### src/rtl/leaf_uplink_arbiter.sv
// leaf_uplink_arbiter: round-robin merge of local single-flit sources into a FIFO feeding one spine leaf port
//   clk               rising-edge clock
//   reset             synchronous active-high reset
//   src_data          flit of source i at [i*DWIDTH +: DWIDTH]
//   src_valid         per-source offer
//   src_ready         one-hot grant, accept when src_valid[i] & src_ready[i]
//   uplink_full       spine input FIFO full, blocks issue
//   uplink_data       flit toward spine, held while uplink_valid is low
//   uplink_valid      one-cycle strobe per flit
//   fifo_count        uplink FIFO occupancy
//   stat_flits        (UPLINK_STATS_EN) saturating 16-bit accepted-flit counter per source
//   stat_stall_cycles (UPLINK_STATS_EN) saturating count of cycles with data queued but spine full
module leaf_uplink_arbiter #(
    parameter logic [3:0] GROUP_ID   = 4'b0110,
    parameter int         NUM_SRC    = 4,
    parameter int         DWIDTH     = 16,
    parameter int         FIFO_DEPTH = 8
) (
    input  logic                          clk,
    input  logic                          reset,
    input  logic [NUM_SRC*DWIDTH-1:0]     src_data,
    input  logic [NUM_SRC-1:0]            src_valid,
    output logic [NUM_SRC-1:0]            src_ready,
    input  logic                          uplink_full,
    output logic [DWIDTH-1:0]             uplink_data,
    output logic                          uplink_valid,
    output logic [$clog2(FIFO_DEPTH):0]   fifo_count
`ifdef UPLINK_STATS_EN
    ,
    output logic [NUM_SRC*16-1:0]         stat_flits,
    output logic [15:0]                   stat_stall_cycles
`endif
);
    localparam int PW = $clog2(NUM_SRC);
    localparam int AW = $clog2(FIFO_DEPTH);
    localparam int CW = AW + 1;
    localparam logic [0:0] IDLE = 1'b0;
    localparam logic [0:0] SEND = 1'b1;

    logic [PW-1:0]     rr_ptr, win;
    logic [AW-1:0]     wr_ptr, rd_ptr;
    logic [DWIDTH-1:0] mem [FIFO_DEPTH];
    logic [0:0]        state;
    logic              hit, pop, full;
    // group id only travels with the block for header checks upstream
    logic              unused_group;

    assign unused_group = ^GROUP_ID;
    assign full         = fifo_count == CW'(FIFO_DEPTH);
    assign pop          = fifo_count != '0 && !uplink_full;
    assign uplink_valid = state == SEND;

    // walk downward so the source closest to rr_ptr is the last to overwrite win
    always_comb begin
        win = rr_ptr;
        for (int k = NUM_SRC - 1; k >= 0; k--)
            if (src_valid[(int'(rr_ptr) + k) % NUM_SRC]) win = PW'((int'(rr_ptr) + k) % NUM_SRC);
        hit       = |src_valid && !full && !reset;
        src_ready = hit ? NUM_SRC'(1) << win : '0;
    end

    always_ff @(posedge clk)
        if (hit) mem[wr_ptr] <= src_data[int'(win)*DWIDTH +: DWIDTH];

    // the output FSM reduces to "SEND next cycle iff a pop happens now"
    always_ff @(posedge clk) begin
        if (reset) begin
            rr_ptr      <= '0;
            wr_ptr      <= '0;
            rd_ptr      <= '0;
            fifo_count  <= '0;
            state       <= IDLE;
            uplink_data <= '0;
        end else begin
            if (hit) begin
                wr_ptr <= wr_ptr + 1'b1;
                rr_ptr <= win == PW'(NUM_SRC - 1) ? '0 : win + 1'b1;
            end
            if (pop) begin
                rd_ptr      <= rd_ptr + 1'b1;
                uplink_data <= mem[rd_ptr];
            end
            fifo_count <= fifo_count + CW'(hit) - CW'(pop);
            state      <= pop ? SEND : IDLE;
        end
    end

`ifdef UPLINK_STATS_EN
    always_ff @(posedge clk) begin
        if (reset) begin
            stat_flits        <= '0;
            stat_stall_cycles <= '0;
        end else begin
            for (int i = 0; i < NUM_SRC; i++)
                if (hit && win == PW'(i) && stat_flits[i*16 +: 16] != 16'hFFFF)
                    stat_flits[i*16 +: 16] <= stat_flits[i*16 +: 16] + 16'd1;
            if (fifo_count != '0 && uplink_full && stat_stall_cycles != 16'hFFFF)
                stat_stall_cycles <= stat_stall_cycles + 16'd1;
        end
    end
`endif
endmodule

### config.mk
export PLATFORM = ihp-sg13g2
export DESIGN_NAME = leaf_uplink_arbiter
export DESIGN_NICKNAME = d
export VERILOG_FILES = /design/src/rtl/leaf_uplink_arbiter.sv
export SDC_FILE = /design/constraint.sdc
export NUM_CORES = 1
export LEC_CHECK = 0
export ABC_AREA = 1
export CELL_PAD_IN_SITES_DETAIL_PLACEMENT = 1
export CELL_PAD_IN_SITES_GLOBAL_PLACEMENT = 1
export CORE_ASPECT_RATIO = 1.1
export CORE_UTILIZATION = 45
export DETAILED_ROUTE_END_ITERATION = 6
export DONT_BUFFER_PORTS = 1
export GPL_TIMING_DRIVEN = 1
export PLACE_DENSITY = 0.85
export SLEW_MARGIN = 20
export SYNTH_ARGS = -nofsm -noshare
export SYNTH_HDL_FRONTEND = slang
export SYNTH_SLANG_ARGS = --single-unit
### constraint.sdc
create_clock -name clk -period 1.3 [get_ports clk]
set_input_delay 0.325 -clock clk [delete_from_list [all_inputs] [get_ports clk]]
set_output_delay 0.325 -clock clk [all_outputs]
set_load 0.05 [all_outputs]
### ihp-sg13g2_excerpts/config.mk
# Some lines of ihp-sg13g2/config.mk
# The design's config.mk overrides what is set with ?=.
export DONT_USE_CELLS += \
sg13g2_lgcp_1 \
sg13g2_sighold \
sg13g2_slgcp_1 \
sg13g2_dfrbp_2
export IO_PLACER_V ?= Metal2
export IO_PLACER_H ?= Metal3
export MIN_ROUTING_LAYER    ?= Metal2
export MAX_ROUTING_LAYER    ?= Metal5
### ihp-sg13g2_excerpts/tech.lef
# Some lines of ihp-sg13g2/lef/sg13g2_tech.lef
LAYER Metal1
  TYPE ROUTING ;
  DIRECTION HORIZONTAL ;
  PITCH 0.42 ;
  WIDTH 0.16 ;
END Metal1
LAYER Metal2
  TYPE ROUTING ;
  DIRECTION VERTICAL ;
  PITCH 0.48 ;
  WIDTH 0.20 ;
END Metal2
LAYER Metal3
  TYPE ROUTING ;
  DIRECTION HORIZONTAL ;
  PITCH 0.42 ;
  WIDTH 0.20 ;
END Metal3
LAYER Metal4
  TYPE ROUTING ;
  DIRECTION VERTICAL ;
  PITCH 0.48 ;
  WIDTH 0.20 ;
END Metal4
LAYER Metal5
  TYPE ROUTING ;
  DIRECTION HORIZONTAL ;
  PITCH 0.42 ;
  WIDTH 0.20 ;
END Metal5
# Some lines of ihp-sg13g2/lef/sg13g2_stdcell.lef
SITE CoreSite
  CLASS CORE ;
  SIZE 0.48 BY 3.78 ;
END CoreSite
### ihp-sg13g2_excerpts/setRC.tcl
# Some lines of ihp-sg13g2/setRC.tcl
# Resistance in kohm and capacitance in pF, per um of wire. Final timing uses extracted values instead.
set_layer_rc -layer Metal2 -resistance 2.53519E-03 -capacitance 1.69121E-04
set_layer_rc -layer Metal3 -resistance 1.54329E-03 -capacitance 1.82832E-04
set_layer_rc -layer Metal4 -resistance 6.31424E-04 -capacitance 1.66454E-04
set_layer_rc -layer Metal5 -resistance 6.84051E-04 -capacitance 8.57431E-05
set_wire_rc -signal -resistance 2.07259E-03 -capacitance 1.73072E-04
set_wire_rc -clock -resistance 2.48603E-03 -capacitance 1.44812E-04
### ihp-sg13g2_excerpts/cells.lib
/* Parts of the Liberty data used for synthesis and timing (excerpt, values as in the source). It
   holds, for a selection of cell families, the type with the most instances after synthesis. Some
   cells of the worst setup path after synthesis are included. Some of that path's arcs have their
   delay table, in full. Further tables are examples, with their first few index points only.
   Everything else is left out. */
/* ihp-sg13g2/lib/sg13g2_stdcell_typ_1p20V_25C.lib */
library (sg13g2_stdcell_typ_1p20V_25C) {
  delay_model : table_lookup;
  capacitive_load_unit (1,pf);
  leakage_power_unit : "1pW";
  time_unit : "1ns";
  voltage_unit : "1V";
  input_threshold_pct_fall : 50;
  input_threshold_pct_rise : 50;
  nom_temperature : 25;
  nom_voltage : 1.2;
  output_threshold_pct_fall : 50;
  output_threshold_pct_rise : 50;
  slew_lower_threshold_pct_fall : 20;
  slew_lower_threshold_pct_rise : 20;
  slew_upper_threshold_pct_fall : 80;
  slew_upper_threshold_pct_rise : 80;
  operating_conditions (sg13g2_stdcell_typ_1p20V_25C) {
    process : 1;
    temperature : 25;
    voltage : 1.2;
  }
  lu_table_template (TIMING_DELAY_7x7ds1) {
    variable_1 : input_net_transition;
    variable_2 : total_output_net_capacitance;
  }
  power_lut_template (passive_POWER_7x1ds1) {
    variable_1 : input_transition_time;
  }
  cell (sg13g2_a21oi_1) {
    area : 9.072;
    cell_leakage_power : 114.477;
    pin (Y) {
      direction : "output";
      function : "!((A1*A2)+B1)";
      max_capacitance : 0.3;
    }
    pin (A1) {
      direction : "input";
      capacitance : 0.00301392;
      rise_capacitance : 0.00298592;
      fall_capacitance : 0.00304192;
    }
    pin (A2) {
      direction : "input";
      capacitance : 0.00304949;
      rise_capacitance : 0.00309582;
      fall_capacitance : 0.00300316;
    }
    pin (B1) {
      direction : "input";
      capacitance : 0.00287829;
      rise_capacitance : 0.0029488;
      fall_capacitance : 0.00280779;
    }
  }
  cell (sg13g2_buf_4) {
    area : 14.5152;
    pin (X) {
      direction : "output";
      function : "A";
      max_capacitance : 1.2;
      timing () {
        related_pin : "A";
        timing_sense : positive_unate;
        timing_type : combinational;
        cell_rise (TIMING_DELAY_7x7ds1) {
          index_1 ("0.0186, 0.0966, 0.174, 0.3294, 0.6408, 1.263, 2.5074");
          index_2 ("0.001, 0.0936, 0.156, 0.2592, 0.432, 0.72, 1.2");
          values ( \
            "0.0708627, 0.146472, 0.190494, 0.262318, 0.382614, 0.582578, 0.915767", \
            "0.112562, 0.189354, 0.233147, 0.305124, 0.425221, 0.625319, 0.958699", \
            "0.142069, 0.221334, 0.264958, 0.336668, 0.456993, 0.657009, 0.989728", \
            "0.186016, 0.270647, 0.313167, 0.384914, 0.504516, 0.704125, 1.03711", \
            "0.250398, 0.343617, 0.387176, 0.458528, 0.576566, 0.774763, 1.10751", \
            "0.343592, 0.452729, 0.497676, 0.567669, 0.685707, 0.882699, 1.21466", \
            "0.476174, 0.609273, 0.659483, 0.731131, 0.84833, 1.04444, 1.3752" \
          );
        }
      }
    }
    pin (A) {
      direction : "input";
      capacitance : 0.00370215;
      rise_capacitance : 0.0038592;
      fall_capacitance : 0.00354511;
    }
  }
  cell (sg13g2_dfrbpq_1) {
    area : 48.9888;
    cell_leakage_power : 510.516;
    pin (Q) {
      direction : "output";
      function : "IQ";
      max_capacitance : 0.3;
    }
    pin (CLK) {
      direction : "input";
      capacitance : 0.00276968;
      rise_capacitance : 0.00296935;
      fall_capacitance : 0.00253673;
      internal_power () {
        rise_power (passive_POWER_7x1ds1) {
          index_1 ("0.0186, 0.0966");
          values ( \
            "0.0110468, 0.0106605" \
          );
        }
      }
    }
    pin (D) {
      direction : "input";
      capacitance : 0.00141962;
      rise_capacitance : 0.00140953;
      fall_capacitance : 0.00142972;
    }
    pin (RESET_B) {
      direction : "input";
      capacitance : 0.00508666;
      rise_capacitance : 0.00509659;
      fall_capacitance : 0.00507838;
    }
    ff (IQ,IQN) {
      clear : "RESET_B'";
      clocked_on : "CLK";
      next_state : "D";
    }
  }
  cell (sg13g2_nand2_1) {
    area : 7.2576;
    cell_leakage_power : 81.2456;
    pin (Y) {
      direction : "output";
      function : "!(A*B)";
      max_capacitance : 0.3;
    }
    pin (A) {
      direction : "input";
      capacitance : 0.00288593;
      rise_capacitance : 0.00292764;
      fall_capacitance : 0.00284422;
    }
    pin (B) {
      direction : "input";
      capacitance : 0.00297812;
      rise_capacitance : 0.00309603;
      fall_capacitance : 0.0028602;
    }
  }
  cell (sg13g2_nand2b_1) {
    area : 9.072;
    pin (Y) {
      direction : "output";
      function : "!(!A_N*B)";
      max_capacitance : 0.3;
      timing () {
        related_pin : "A_N";
        timing_sense : positive_unate;
        timing_type : combinational;
        cell_rise (TIMING_DELAY_7x7ds1) {
          index_1 ("0.0186, 0.0966, 0.174, 0.3294, 0.6408, 1.263, 2.5074");
          index_2 ("0.001, 0.0234, 0.039, 0.0648, 0.108, 0.18, 0.3");
          values ( \
            "0.0520899, 0.117563, 0.161084, 0.23316, 0.35317, 0.5536, 0.887144", \
            "0.0854411, 0.151485, 0.195193, 0.267197, 0.387421, 0.587662, 0.921631", \
            "0.106475, 0.173123, 0.216762, 0.288729, 0.409, 0.609352, 0.943071", \
            "0.136113, 0.205001, 0.248552, 0.320037, 0.440378, 0.640785, 0.97438", \
            "0.176159, 0.251246, 0.294552, 0.365985, 0.48575, 0.68581, 1.01954", \
            "0.230913, 0.318409, 0.361631, 0.432675, 0.552261, 0.75204, 1.08467", \
            "0.301708, 0.409804, 0.456663, 0.529058, 0.649462, 0.848381, 1.18183" \
          );
        }
      }
    }
    pin (A_N) {
      direction : "input";
      capacitance : 0.00224218;
      rise_capacitance : 0.0022721;
      fall_capacitance : 0.00221226;
    }
    pin (B) {
      direction : "input";
      capacitance : 0.00302537;
      rise_capacitance : 0.00314371;
      fall_capacitance : 0.00290704;
    }
  }
  cell (sg13g2_nor3_1) {
    area : 9.072;
    cell_leakage_power : 95.0841;
    pin (Y) {
      direction : "output";
      function : "!(A+B+C)";
      max_capacitance : 0.3;
      timing () {
        related_pin : "B";
        timing_sense : negative_unate;
        timing_type : combinational;
        cell_rise (TIMING_DELAY_7x7ds1) {
          index_1 ("0.0186, 0.0966, 0.174, 0.3294, 0.6408, 1.263, 2.5074");
          index_2 ("0.001, 0.0234, 0.039, 0.0648, 0.108, 0.18, 0.3");
          values ( \
            "0.0713288, 0.270165, 0.406929, 0.632144, 1.00944, 1.63824, 2.68612", \
            "0.0964829, 0.298894, 0.436026, 0.66196, 1.03993, 1.66866, 2.71678", \
            "0.112423, 0.325133, 0.462346, 0.688677, 1.06671, 1.69619, 2.74478", \
            "0.133441, 0.375226, 0.51581, 0.743072, 1.12124, 1.75103, 2.80035", \
            "0.161297, 0.45986, 0.614888, 0.851935, 1.23404, 1.86441, 2.91316", \
            "0.203621, 0.587076, 0.772111, 1.03961, 1.44614, 2.08793, 3.13766", \
            "0.268895, 0.768212, 1.00489, 1.33168, 1.80298, 2.50073, 3.58586" \
          );
        }
      }
    }
    pin (A) {
      direction : "input";
      capacitance : 0.00301098;
      rise_capacitance : 0.00297013;
      fall_capacitance : 0.00305182;
    }
    pin (B) {
      direction : "input";
      capacitance : 0.00302226;
      rise_capacitance : 0.00301265;
      fall_capacitance : 0.00303188;
    }
    pin (C) {
      direction : "input";
      capacitance : 0.00289876;
      rise_capacitance : 0.00297618;
      fall_capacitance : 0.00282134;
    }
  }
}
* Cells and area after synthesis, for the excerpt's cell types
** Cells by type
- dfrbpq_1 :: number 157, area of all instances 7691.2 µm²
- nor3_1 :: number 133, area of all instances 1206.6 µm²
- nand2_1 :: number 111, area of all instances 805.6 µm²
- nand2b_1 :: number 104, area of all instances 943.5 µm²
- a21oi_1 :: number 78, area of all instances 707.6 µm²
- buf_4 :: number 3, area of all instances 43.5 µm²
- types not in the excerpt (21) :: number 474, area of all instances 4412.4 µm²
- all cells :: number 1060, area of all instances 15810.5 µm²

* Worst setup path after synthesis, arc by arc
OpenSTA, ideal clock, no wires.
** Launch
- Path type :: input to output
- Input arrival :: 0.3250 ns
** Arcs
- nor2_1 :: arc B -> Y, edges rise -> fall, input slew 0.0000 ns, load capacitance 0.0061 pF, arc delay 0.0272 ns
- nor3_1 :: arc B -> Y, edges fall -> rise, input slew 0.0317 ns, load capacitance 0.0053 pF, arc delay 0.1137 ns
- nand2b_1 :: arc A_N -> Y, edges rise -> rise, input slew 0.1060 ns, load capacitance 0.0029 pF, arc delay 0.0937 ns
- nand2_1 :: arc A -> Y, edges rise -> fall, input slew 0.0306 ns, load capacitance 0.0030 pF, arc delay 0.0425 ns
- a21oi_1 :: arc A1 -> Y, edges fall -> rise, input slew 0.0337 ns, load capacitance 0.0039 pF, arc delay 0.0689 ns
- buf_4 :: arc A -> X, edges rise -> rise, input slew 0.0612 ns, load capacitance 0.0362 pF, arc delay 0.1226 ns
- buf_4 :: arc A -> X, edges rise -> rise, input slew 0.0538 ns, load capacitance 0.0306 pF, arc delay 0.1140 ns
- inv_1 :: arc A -> Y, edges rise -> fall, input slew 0.0484 ns, load capacitance 0.0061 pF, arc delay 0.0416 ns
- nor3_1 :: arc B -> Y, edges fall -> rise, input slew 0.0306 ns, load capacitance 0.0530 pF, arc delay 0.5336 ns
** At the end point
- Arrival :: 1.4828 ns
- Required time :: 0.9750 ns
- Slack :: -0.5078 ns

==> results by stage <==
Min path:
- The min-delay analysis places its worst path in the category in -> reg.
- The depth of the worst hold-timing path is 3.

Global routing:
- The number of global-route vias before repair came to 9200.
- The maximum number of pins on one net before global-route repair is 17.
- The global-route track usage on Metal3 is 18.0%.
- The number of antenna violations at the first check in global routing is 0.
- The global routing Metal2 resource utilization is 36.5%.
- The aggregate global-route resource usage is 13.5%.
- The first global-routing pass estimated around 75000 um of wire.
- The fraction of Metal4 tracks used by global routing is 1.49%.
- The layer with the highest usage after global routing is Metal2.
- The total global routing overflow is 0.

Timing:
- The number of hold violations in the final report is 0.
- At the pin with the least slew margin, the transition time is 303 ps.
- The number of max-fanout violations in the final report came to 1.
- The max-slew violation total from the final report is 0.
- The fraction of the cycle the final worst path needs is 152%.
- Setup violations remaining at the end of the flow were counted as 137.
- The maximum clock frequency is between 500 and 600 MHz.
- The clock arrives with approximately 11 ps of skew.
- The setup total negative slack is -73550 ps.
- Headroom to the max-slew limit came out at 87.9%.
- Setup repair after global routing could not meet its margin everywhere.
- After layout, the minimum clock period comes to 1980 ps.
- The worst setup slack after layout is -679 ps.

Critical path:
- The number of cell instances on the worst register-to-register path is 19.
- The worst endpoint required time is 980 ps.
- The critical path contains buffers and inverters numbering 3 combined.
- The critical path is of the reg -> out type.
- The cell depth of the worst setup path is 12.
- The cell repeated most along the worst path is sg13g2_nand2_2.
- Data arrives at the worst endpoint at 1650 ps.
- STA classifies the critical path endpoint as a primary output.
- The slowest stage of the critical path is the sg13g2_dfrbpq_2 cell.
- The element type at the critical path start is a flop.
- The highest cell delay on the worst timing path is approximately 250 ps.
- Of all nets on the critical path, the largest fanout is 5.
- The gate family responsible for the most delay along the worst path is simple AND/OR/NAND/NOR gates.
- The signal on the critical path passes through buf_8, xor2_1, nand2_2, nand2_2, nand2_2, nand2_2, nand3_1, nand2_2, buf_8, nand2_2, nor2_2, buf_8.

Clock network:
- After clock tree synthesis, the clock-pin slew on the worst setup and hold paths is 30 ps.
- The clock latency on the worst-skew pair is 390 ps.
- CTS saw 157 sinks.
- In this run the number of H-tree levels came out at 5.
- TritonCTS built the clock tree.
- The total CTS buffers is 49.
- The clock passes through at most 3 buffers.
- The root buffer cell chosen for the clock tree is sg13g2_buf_8.

Route:
- The detail-routed via count per cell is between 6 and 7.
- Summed over all nets, wire length on Metal4 after detailed routing comes to ~5600 um.
- In this run the remaining antenna-violating nets after routing total 0.
- The number of vias in the routed layout is approximately 9600.
- The final routed wirelength across all metal layers is 55700 um.
- Before antenna repair, the detailed router went through 5 iterations.
- The routed wirelength normalized by instance count is ~39 um.
- The post-detailed-route DRC marker count is 0.
- In the detailed route, the total length drawn on Metal3 is 20600 um.
- For this block, wires on Metal2 add up to 29400 um.
- The detailed router finished its first iteration with 836 violations.

Die:
- For this floorplan the total number of well-tap instances is 0.
- The die is 214 um wide.
- The core region is approximately 34000 um2.
- The floorplan row count is 51.
- The initial utilization of the core area, before any placement, comes to 46.1%.
- The die height is 232 um.
- The die covers 49500 um2.
- The count of boundary I/O pins is 96.

Pwr:
- The sequential cell fraction of total power is 34.8%.
- Of the total power, combinational logic draws between 40% and 50%.
- Summed over all nets, the switching power comes to between 0.009 and 0.01 W.
- The switching power as a share of total power is 35.0%.
- The power density over the cells is 1260 nW/um2.
- The relative contribution of the clock network to total power is 19.8%.
- The internal portion of the total power is 0.0181 W.
- The leakage power is around 780 nW.
- The worst-case IR drop observed on VDD is between 15000 and 20000 uV.

Layout:
- The number of inserted diodes is 0.
- The final cell utilization of the core is 64.6%.
- In the final layout, the share of cells above drive strength 1 is 31.4%.
- The number of filler instances in the final layout is 2160.
- The area growth from synthesis to layout is 40.3%.
- The final net count is 1481.
- The count of placed standard cells in the final layout, fillers left out is approximately 1400.

Placed design:
- At the placement stage, the worst setup path has a slack of -368 ps.
- The count of input and output buffers is 0.
- The congestion estimate from routability-driven global placement came to 0.525.
- The HPWL reported at the end of detailed placement is 29100 um.
- Once placement completed, the tool counted placed cells totaling between 1000 and 1500.

Yosys:
- The average instance in the mapped netlist occupies 14.9 um2.
- The Yosys warning count is 1.
- sg13g2_dfrbpq_1 takes more of the synthesized area than any other cell.
- For this run, the register share of the synthesized area comes to 48.6%.
- The number of instances in the synthesized netlist is 1060.
- After synthesis the netlist holds a flip-flop and latch count of 157.
- The most used flip-flop cell after synthesis is sg13g2_dfrbpq_1.
- The leading cell type by number of instances after synthesis is sg13g2_dfrbpq_1.
- The synthesized cell area is 15800 um2.
- In the post-synthesis netlist, the biggest area contributors are sg13g2_dfrbpq_1 49%, sg13g2_nor3_1 7.6%, sg13g2_nor2b_1 7.1%.
- The synthesized design devotes to its leading area cell type 48.6% of total area.
- The netlist uses 27 different library cells.
- Sorting the synthesized cells by how often they occur yields 157 x sg13g2_dfrbpq_1, 133 x sg13g2_nor3_1, 123 x sg13g2_nor2b_1.

Status:
- The flow ran to the end, but the final reports show violations.
- The final reports fail on fanout limit, setup timing.

Run:
- The count of max-cap constraint violations is 0.
==> registers in the layout, summed over array words and instances (netlist names) <==
signal and count:
rd_ptr 3, uplink_data 16, wr_ptr 3, fifo_count 4
mem 128, rr_ptr 2, uplink_valid 1
==> per-layer routing <==
| layer | share of wire (%) | vias to the layer above |
|---|---|---|
| Metal5 | 0.10 | - |
| Metal4 | 10 | 13 |
| Metal3 | 37 | 622 |
| Metal2 | 53 | 4733 |
| Metal1 | - | 4190 |
==> worst reg2reg max path: cells and delay by family (launching register included) <==
kind | cells | stage delay (ps)
and+or+nand+nor | 10 | 740
AOI/OAI and AO/OA | 2 | 170
buffers and inverters | 7 | 650
DFF | 1 | 240
==> power by group through the flow <==
stage | sequential [W] | clock [W] | combinational [W]
finish | 0.00968 | 0.00552 | 0.0126
global route | 0.00977 | 0.00571 | 0.0133
CTS | 0.00956 | 0.00537 | 0.0110
detailed placement | 0.00957 | 0 | 0.00779
global placement | 0.00952 | 0 | 0.00753
floorplan | 0.00942 | 0 | 0.00526
==> final timing paths <==
path,from,endpoint,slack (ps)
worst min-delay path,reset,fifo_count[2],140
worst min register to register,wr_ptr[1],wr_ptr[1],340
worst max register to register,rr_ptr[0],mem[3][5],-630
worst max-delay path,rr_ptr[0],src_ready[2],-680
==> metrics by stage <==
stage,hold slack [ps],area [um2],power [W]
CTS,0.901,21600,0.0259
floorplan,295,17100,0.0147
finish,136,22200,0.0278
detailed placement,317,18100,0.0174
global route,116,22200,0.0288
global placement,301,18100,0.0171
==> cells by family after synthesis <==
kind of cell,Yosys count,share of synthesized area (%)
buffers and inverters,116,6.17
XOR/XNOR,6,0.551
AO/OA/AOI/OAI,129,7.61
AND/OR/NAND/NOR,651,37.0
other,1,0.0459
flip-flops,157,48.6
==> timing repair <==
| item | CTS | global route |
|---|---|---|
| setup buffers | 47 | 29 |
| hold buffers | 6 | 1 |
| pin swaps | 50 | 47 |
| gates cloned | 0 | 0 |
| endpoints found under the hold margin | 2 | 2 |
| resized for setup | 170 | 64 |
| setup endpoints to repair | 142 | 155 |
==> layout make-up <==
type,count,area (um2),area share (%)
multi-input cells,786,8240,37.2
flip-flops and latches,157,7700,34.7
repair buffers,215,3290,14.8
clock buffers,50,1510,6.82
tie cells,157,1140,5.14
inverters,44,276,1.24
clock inverters,3,16.3,0.0736
==> cell usage in the layout (no fill, tap or decap), types with 32 or more instances in the layout <==
cell / instances
sg13g2_buf_8: 113
sg13g2_dfrbpq_1: 150
sg13g2_tiehi: 157
sg13g2_nand2_1: 85
sg13g2_buf_1: 73
sg13g2_nor3_2: 132
sg13g2_a21oi_1: 71
sg13g2_nand2_2: 74
sg13g2_o21ai_1: 41
sg13g2_nor2b_1: 114
sg13g2_nand2b_1: 104
sg13g2_inv_1: 41
sg13g2_nand3_1: 83
sg13g2_buf_2: 32
No activity file was read; power rests on OpenSTA's default activity.
